## src/rtl/atb_sink_pkg.sv

```systemverilog
// Shared constants for the ATB trace sink: register map, bit positions, flush states.
package atb_sink_pkg;

  localparam logic [7:0] REG_CTRL      = 8'h00;
  localparam logic [7:0] REG_STATUS    = 8'h04;
  localparam logic [7:0] REG_DATA      = 8'h08;
  localparam logic [7:0] REG_META      = 8'h0C;
  localparam logic [7:0] REG_FILTER    = 8'h10;
  localparam logic [7:0] REG_WATERMARK = 8'h14;
  localparam logic [7:0] REG_BEATS     = 8'h18;
  localparam logic [7:0] REG_TS        = 8'h1C;

  localparam int CTRL_ENABLE = 0;
  localparam int CTRL_FLUSH  = 1;
  localparam int CTRL_STOP   = 2;
  localparam int CTRL_IRQ_EN = 3;

  localparam int STAT_EMPTY    = 16;
  localparam int STAT_FULL     = 17;
  localparam int STAT_OVERFLOW = 18;
  localparam int STAT_FLUSH    = 19;

  typedef enum logic [1:0] {
    IDLE = 2'd0,
    REQ  = 2'd1,
    DONE = 2'd2
  } flush_state_e;

endpackage

```

## src/rtl/trace_sink_fifo.sv

```systemverilog
// Circular capture buffer; a push into a full buffer overwrites the oldest entry.
module trace_sink_fifo #(
  parameter int  DEPTH   = 16,
  parameter type entry_t = logic [31:0]
) (
  input  logic                   clk_i,
  input  logic                   rst_ni,
  input  logic                   push,
  input  logic                   pop,
  input  entry_t                 wr_entry,
  output entry_t                 head,
  output logic [$clog2(DEPTH):0] count,
  output logic                   full,
  output logic                   empty,
  output logic                   full_next,
  output logic                   overwrite
);

  localparam int PW = $clog2(DEPTH);
  localparam int CW = PW + 1;

  entry_t          mem [DEPTH];
  logic [PW-1:0]   wr_ptr_reg;
  logic [PW-1:0]   rd_ptr_reg;
  logic [CW-1:0]   count_reg;
  logic [CW-1:0]   count_next;
  logic            do_pop;

  assign empty     = (count_reg == '0);
  assign full      = (count_reg == CW'(DEPTH));
  assign do_pop    = pop & ~empty;
  // Pushing into a full buffer with no pop in the same cycle loses the oldest entry.
  assign overwrite = push & full & ~do_pop;
  assign count     = count_reg;
  assign head      = mem[rd_ptr_reg];

  always_comb begin
    count_next = count_reg;
    if (push && !do_pop && !full) begin
      count_next = count_reg + 1'b1;
    end else if (do_pop && !push) begin
      count_next = count_reg - 1'b1;
    end
  end

  assign full_next = (count_next == CW'(DEPTH));

  always_ff @(posedge clk_i or negedge rst_ni) begin
    if (!rst_ni) begin
      wr_ptr_reg <= '0;
      rd_ptr_reg <= '0;
      count_reg  <= '0;
    end else begin
      count_reg <= count_next;
      if (push) begin
        wr_ptr_reg <= wr_ptr_reg + 1'b1;
      end
      if (do_pop || overwrite) begin
        rd_ptr_reg <= rd_ptr_reg + 1'b1;
      end
    end
  end

  always_ff @(posedge clk_i) begin
    if (push) begin
      mem[wr_ptr_reg] <= wr_entry;
    end
  end

endmodule

```

## src/rtl/atb_trace_sink.sv

```systemverilog
// ATB trace capture endpoint drained over APB, with flush request handshake.
// Define ATB_SINK_TIMESTAMP_EN to store a cycle timestamp with each beat (TS register).
module atb_trace_sink
  import atb_sink_pkg::*;
#(
  parameter int DATA_LEN       = 32,
  parameter int DEPTH          = 16,
  parameter int APB_ADDR_WIDTH = 32
) (
  input  logic                         clk_i,
  input  logic                         rst_ni,
  input  logic [DATA_LEN-1:0]          atdata_i,
  input  logic [$clog2(DATA_LEN)-4:0]  atbytes_i,
  input  logic [6:0]                   atid_i,
  input  logic                         atvalid_i,
  output logic                         atready_o,
  output logic                         afvalid_o,
  input  logic                         afready_i,
  input  logic [APB_ADDR_WIDTH-1:0]    paddr_i,
  input  logic                         pwrite_i,
  input  logic                         psel_i,
  input  logic                         penable_i,
  input  logic [31:0]                  pwdata_i,
  output logic                         pready_o,
  output logic [31:0]                  prdata_o,
  output logic                         irq_o
);

  localparam int BW = $clog2(DATA_LEN) - 3;
  localparam int CW = $clog2(DEPTH) + 1;

  // Entry layout depends on DATA_LEN, so it lives here rather than in the package.
  typedef struct packed {
    logic [DATA_LEN-1:0] data;
    logic [BW-1:0]       bytes;
    logic [6:0]          id;
`ifdef ATB_SINK_TIMESTAMP_EN
    logic [31:0]         ts;
`endif
  } entry_t;

  logic         access, wr_en, rd_en, ctrl_wr;
  logic [7:0]   addr;
  logic         enable_reg, stop_reg, irq_en_reg, overflow_reg;
  logic         enable_next, stop_next;
  logic         filter_en_reg;
  logic [6:0]   filter_id_reg;
  logic [15:0]  watermark_reg;
  logic [31:0]  beats_reg;
  logic         atready_reg, afvalid_reg, irq_reg;
  flush_state_e flush_state_reg;
  logic         flush_busy;
  logic         beat_xfer, fifo_push, fifo_pop;
  entry_t       wr_entry, fifo_head;
  logic [CW-1:0] fifo_count;
  logic [15:0]  count16;
  logic         fifo_full, fifo_empty, fifo_full_next, fifo_overwrite;
  logic [31:0]  head_data32;
  logic [31:0]  rdata;
  logic         unused_bits;

  assign addr     = paddr_i[7:0];
  assign access   = psel_i & penable_i;
  assign wr_en    = access & pwrite_i;
  assign rd_en    = access & ~pwrite_i;
  assign ctrl_wr  = wr_en & (addr == REG_CTRL);
  assign pready_o = access;
  assign prdata_o = rdata;
  assign atready_o = atready_reg;
  assign afvalid_o = afvalid_reg;
  assign irq_o     = irq_reg;
  assign unused_bits = ^{paddr_i[APB_ADDR_WIDTH-1:8], pwdata_i[31:16]};

  assign enable_next = ctrl_wr ? pwdata_i[CTRL_ENABLE] : enable_reg;
  assign stop_next   = ctrl_wr ? pwdata_i[CTRL_STOP]   : stop_reg;
  assign flush_busy  = (flush_state_reg != IDLE);
  assign count16     = 16'(fifo_count);

  // Filtered beats still complete the ATB handshake; they just never reach the buffer.
  assign beat_xfer = atvalid_i & atready_reg;
  assign fifo_push = beat_xfer & (~filter_en_reg | (atid_i == filter_id_reg));
  assign fifo_pop  = rd_en & (addr == REG_DATA);

`ifdef ATB_SINK_TIMESTAMP_EN
  logic [31:0] ts_reg;
  always_ff @(posedge clk_i or negedge rst_ni) begin
    if (!rst_ni) ts_reg <= '0;
    else         ts_reg <= ts_reg + 32'd1;
  end
`endif

  always_comb begin
    wr_entry       = '0;
    wr_entry.data  = atdata_i;
    wr_entry.bytes = atbytes_i;
    wr_entry.id    = atid_i;
`ifdef ATB_SINK_TIMESTAMP_EN
    wr_entry.ts    = ts_reg;
`endif
  end

  trace_sink_fifo #(
    .DEPTH   (DEPTH),
    .entry_t (entry_t)
  ) u_fifo (
    .clk_i     (clk_i),
    .rst_ni    (rst_ni),
    .push      (fifo_push),
    .pop       (fifo_pop),
    .wr_entry  (wr_entry),
    .head      (fifo_head),
    .count     (fifo_count),
    .full      (fifo_full),
    .empty     (fifo_empty),
    .full_next (fifo_full_next),
    .overwrite (fifo_overwrite)
  );

  genvar gi;
  generate
    for (gi = 0; gi < 32; gi++) begin : g_fit
      if (gi < DATA_LEN) begin : g_bit
        assign head_data32[gi] = fifo_head.data[gi];
      end else begin : g_zero
        assign head_data32[gi] = 1'b0;
      end
    end
  endgenerate

  always_ff @(posedge clk_i or negedge rst_ni) begin
    if (!rst_ni) begin
      enable_reg    <= 1'b0;
      stop_reg      <= 1'b0;
      irq_en_reg    <= 1'b0;
      overflow_reg  <= 1'b0;
      filter_en_reg <= 1'b0;
      filter_id_reg <= '0;
      watermark_reg <= '0;
      beats_reg     <= '0;
      atready_reg   <= 1'b0;
      irq_reg       <= 1'b0;
    end else begin
      enable_reg <= enable_next;
      stop_reg   <= stop_next;
      if (ctrl_wr) irq_en_reg <= pwdata_i[CTRL_IRQ_EN];
      if (wr_en && addr == REG_FILTER) begin
        filter_en_reg <= pwdata_i[7];
        filter_id_reg <= pwdata_i[6:0];
      end
      if (wr_en && addr == REG_WATERMARK) watermark_reg <= pwdata_i[15:0];
      if (beat_xfer) beats_reg <= beats_reg + 32'd1;
      if (fifo_overwrite) begin
        overflow_reg <= 1'b1;
      end else if (wr_en && addr == REG_STATUS && pwdata_i[STAT_OVERFLOW]) begin
        overflow_reg <= 1'b0;
      end
      // Look-ahead on next state so ready drops right after the push that fills the buffer.
      atready_reg <= enable_next & (~fifo_full_next | ~stop_next);
      irq_reg     <= irq_en_reg &
                     (((count16 >= watermark_reg) && (watermark_reg != 16'd0)) | overflow_reg);
    end
  end

  always_ff @(posedge clk_i or negedge rst_ni) begin
    if (!rst_ni) begin
      flush_state_reg <= IDLE;
      afvalid_reg     <= 1'b0;
    end else begin
      case (flush_state_reg)
        IDLE: if (ctrl_wr && pwdata_i[CTRL_FLUSH]) begin
          flush_state_reg <= REQ;
          afvalid_reg     <= 1'b1;
        end
        REQ: if (afready_i) begin
          flush_state_reg <= DONE;
          afvalid_reg     <= 1'b0;
        end
        DONE: flush_state_reg <= IDLE;
        default: begin
          flush_state_reg <= IDLE;
          afvalid_reg     <= 1'b0;
        end
      endcase
    end
  end

  always_comb begin
    rdata = '0;
    if (rd_en) begin
      case (addr)
        REG_CTRL: begin
          rdata[CTRL_ENABLE] = enable_reg;
          rdata[CTRL_FLUSH]  = flush_busy;
          rdata[CTRL_STOP]   = stop_reg;
          rdata[CTRL_IRQ_EN] = irq_en_reg;
        end
        REG_STATUS: begin
          rdata[15:0]          = count16;
          rdata[STAT_EMPTY]    = fifo_empty;
          rdata[STAT_FULL]     = fifo_full;
          rdata[STAT_OVERFLOW] = overflow_reg;
          rdata[STAT_FLUSH]    = flush_busy;
        end
        REG_DATA: if (!fifo_empty) rdata = head_data32;
        REG_META: begin
          rdata[8 +: BW] = fifo_head.bytes;
          rdata[6:0]     = fifo_head.id;
        end
        REG_FILTER: begin
          rdata[7]   = filter_en_reg;
          rdata[6:0] = filter_id_reg;
        end
        REG_WATERMARK: rdata[15:0] = watermark_reg;
        REG_BEATS:     rdata = beats_reg;
`ifdef ATB_SINK_TIMESTAMP_EN
        REG_TS:        rdata = fifo_head.ts;
`endif
        default: rdata = '0;
      endcase
    end
  end

endmodule

```

## config.mk

```make
export PLATFORM = asap7
export DESIGN_NAME = atb_trace_sink
export DESIGN_NICKNAME = d
export VERILOG_FILES = /design/src/rtl/atb_sink_pkg.sv /design/src/rtl/trace_sink_fifo.sv /design/src/rtl/atb_trace_sink.sv
export SDC_FILE = /design/constraint.sdc
export NUM_CORES = 1
export LEC_CHECK = 0
export BUFFER_PORTS_ARGS = -buffer_cell BUFx2_ASAP7_75t_R
export CELL_PAD_IN_SITES_DETAIL_PLACEMENT = 1
export CELL_PAD_IN_SITES_GLOBAL_PLACEMENT = 2
export CORE_MARGIN = 1
export CORE_UTILIZATION = 41
export CORNER = WC
export DETAILED_ROUTE_END_ITERATION = 6
export HOLD_SLACK_MARGIN = 12.0
export PLACE_DENSITY = 0.82
export SLEW_MARGIN = 20
export SYNTH_ARGS = -nofsm -noshare
export SYNTH_HDL_FRONTEND = slang
export SYNTH_SLANG_ARGS = --single-unit
```

## constraint.sdc

```tcl
# times in ps, capacitances in fF
create_clock -name clk_i -period 821 [get_ports clk_i]
set_clock_uncertainty 15 [all_clocks]
set_input_delay 164.2 -clock clk_i [delete_from_list [all_inputs] [get_ports clk_i]]
set_output_delay 164.2 -clock clk_i [all_outputs]
set_load 1 [all_outputs]
```

==> impl_metrics.tcl <==
set metrics [dict create \
    p_comb_share_pct 10.5 \
    die_y_um 37.27 \
    worstMarginPinSlew_ps 237.9 \
    ant_nets 0 \
    drt-initial-drc-count 920 \
    grt_max_degree 106 \
    ys_seq_elements 734 \
    root_buffer "BUFx8" \
    min_period_over_period_pct 107.7 \
    path_max_fanout 55 \
    vias_per_cell 8.156 \
    period_needed_ps 884.5 \
    dr.pass1.iters 5 \
    crit_path_max_incr_delay_ps 116 \
    cp_slowest_cell "DFFASRHQNx1" \
    p_leak_nw 7892 \
    wl_per_cell_um 3.037 \
    clk_pin_slew_worst_paths_ps 24 \
    track_usage_pct 11.30 \
    numClockSinks 734 \
    cts_hold_buf 0 \
    finalNonFillerCells 4473 \
    dp_slack_ps 32.76 \
    crit_chain "BUFx6f -> OA211x2 -> OR3x1 -> AND3x1 -> OAI21x1 -> AND4x1 -> NOR2x1 -> BUFx3" \
    rows 130 \
    vdd_ir_drop_max_uv 1538 \
    grt_pass1_vias 32310 \
    crit_path_end_kind "output port" \
    largest_reg_flops 656 \
    grt_overflow_total 0 \
    ys_seq_area_share_pct 43.30 \
    critPathKind "flop to output port" \
    p_sw_share_pct 24.42 \
    syn-instance-count 4045 \
    coreArea_um2 1236 \
    violations "negative setup slack" \
    critical-path-top-delay-family "simple AND/OR/NAND/NOR gates" \
    crit_path_start_kind "flop" \
    maxSlewHeadroom_pct 25.65 \
    cts_tree "built" \
    p_int_mw 1.311 \
    critPathArrivalTime_ps 705 \
    final_util_pct 44.89 \
    wl_mm 13.58 \
    io_pins 148 \
    fin_nets 4227 \
    rsz0062_at_grt "yes" \
    worst-path-buf-inv 2 \
    place_hpwl_mm 7.885 \
    finalSetupViolations 32 \
    tritoncts.num_buffers 45 \
    synth_cell_types 36 \
    synth_ff_type "DFFHQNx1" \
    route.detailed.drc 0 \
    die_w_um 37.27 \
    ff2ff_setup_slack_ps 105 \
    antenna_cells 0 \
    seqPwrFrac_pct 52.5 \
    num_vias 36480 \
    dp_cells 4315 \
    p_per_area_nw_per_um2 3146 \
    setup_ws_ps -63.48 \
    syn_avg_cell_area_um2 0.1261 \
    power.switching_mw 0.4263 \
    maxCapViolations 0 \
    worstHoldPathType "primary input to asynchronous set/reset pin" \
    async_reset_ff_share_pct 10.63 \
    worstPathRequired_ps 642 \
    layout-drive-gt1-share_pct 25.32 \
    gp_congestion 0.5574 \
    cts_htree_levels 2 \
    clk_path_buf_depth 3 \
    yosysWarnings 1 \
    clock_latency_ps 148 \
    power_frac_clock_pct 37.0 \
    status "finished, violations left" \
    grt_pass1_wl_mm 19.54 \
    max_freq_ghz 1.131 \
    io_buffers 108 \
    final_hold_viol_count 0 \
    die-area_um2 1389 \
    maxSlewViolCount 0 \
    syn_to_final_growth_pct 8.770 \
    initial_core_util_pct 41.27 \
    synthesis.area_um2 510.1 \
]
-- worst paths after layout --
kind,to,cells after the start,from
max reg2reg,beats_reg[31],7,beats_reg[1]
min reg2reg,u_fifo.mem[1][12],2,u_fifo.mem[1][12]
max in group asynchronous,beats_reg[1],2,rst_ni
min in group clk_i,watermark_reg[9],2,pwdata_i[9]
max,prdata_o[2],8,u_fifo.rd_ptr_reg[2]
min,beats_reg[27],1,rst_ni
-- Yosys cell counts, drive strengths merged, types with 3 or more instances --
| master | n | share of area (%) |
|---|---|---|
| AND4 | 10 | 0.20 |
| AOI21 | 4 | 0.091 |
| OA211 | 329 | 7.5 |
| INV | 351 | 3.0 |
| AND3 | 123 | 2.1 |
| OA21 | 214 | 4.3 |
| OA222 | 4 | 0.14 |
| NOR2 | 501 | 8.6 |
| OAI22 | 18 | 0.51 |
| OR5 | 7 | 0.16 |
| AND2 | 31 | 0.53 |
| OR3 | 176 | 3.0 |
| AO21 | 685 | 12 |
| OA22 | 4 | 0.11 |
| BUF | 368 | 5.3 |
| XNOR2 | 14 | 0.44 |
| NAND2 | 362 | 6.2 |
| XOR2 | 30 | 0.94 |
| DFFASRHQN | 78 | 5.8 |
| OR4 | 11 | 0.22 |
| MAJ | 3 | 0.077 |
| OR2 | 12 | 0.21 |
| DFFHQN | 656 | 38 |
| OAI21 | 42 | 0.96 |
| AND5 | 4 | 0.091 |
-- through the flow --
stage | TNS (ps) | hold slack [ps] | total power, mW | cell area [um2]
6_report | -1017 | 30.27 | 1.745 | 554.8
5_1_grt | -1791 | 19.13 | 1.786 | 554.8
4_1_cts | -1196 | 19.09 | 1.749 | 550.8
3_5_place_dp | 0 | 81.72 | 1.116 | 517.2
3_3_place_gp | 0 | 81.00 | 1.114 | 517.2
2_1_floorplan | 0 | 71.52 | 1.086 | 513.4
-- power by group through the flow --
stage | Sequential, mW | Combinational (mW) | Clock, mW
global route | 0.918 | 0.192 | 0.676
floorplan | 0.937 | 0.150 | 0
detailed placement | 0.942 | 0.174 | 0
CTS | 0.916 | 0.181 | 0.652
global placement | 0.942 | 0.172 | 0
finish | 0.916 | 0.183 | 0.646
-- final cells by class --
| cell class | instances | area [um2] |
|---|---|---|
| Timing Repair inverter | 3 | 0.3499 |
| Sequential cell | 734 | 220.9 |
| Tap cell | 326 | 9.506 |
| Multi-Input combinational cell | 2591 | 247.3 |
| Timing Repair Buffer | 311 | 39.41 |
| Tie cell | 78 | 3.412 |
| Fill cell | 7762 | 681.0 |
| Clock buffer | 69 | 17.10 |
| Inverter | 351 | 15.67 |
| Clock inverter | 10 | 1.181 |
-- cells in the final DEF, fill, tap and decap left out, drive strengths merged, types with 78 or more instances in the layout --
| cell | Yosys | layout |
|---|---|---|
| AND3 | 123 | 123 |
| AO21 | 685 | 685 |
| BUF | 368 | 380 |
| DFFASRHQN | 78 | 78 |
| DFFHQN | 656 | 656 |
| INV | 351 | 363 |
| NAND2 | 362 | 362 |
| NOR2 | 501 | 501 |
| OA21 | 214 | 214 |
| OA211 | 329 | 329 |
| OR3 | 176 | 176 |
| TIEHI | 1 | 78 |
-- worst reg2reg max path, stage delays in order, from the launching register on --
cell and delay (ps):
DFFASRHQNx1 119, OR3x1 57, OR4x1 82, OR3x1 68, OR5x1 117, OR5x1 95
OR5x1 79, XOR2x2 53
-- metal layers --
metal,global-route usage [%],vias to the layer above,wire length (um)
M7,0,-,0
M6,0,0,0
M5,1.169,0,174
M4,1.870,152,1114
M3,23.40,1684,6590
M2,28.32,21080,5703
M1,-,13570,-
-- timing repair --
item | in CTS | in global routing
setup endpoints to repair | 32 | 32
resized for setup | 216 | 42
pin swaps | 35 | 47
setup buffers | 17 | 17
cloned | 41 | 10
-- cells by family after synthesis --
| family | share of synthesized area, % |
|---|---|
| compound gates | 25.60 |
| simple gates | 21.34 |
| flops | 43.30 |
| buf+inv | 8.292 |
| xor+xnor | 1.383 |
| fa+ha+maj | 0.07718 |
| other cells | 0.008575 |
Power figures use the tool's default switching activity.
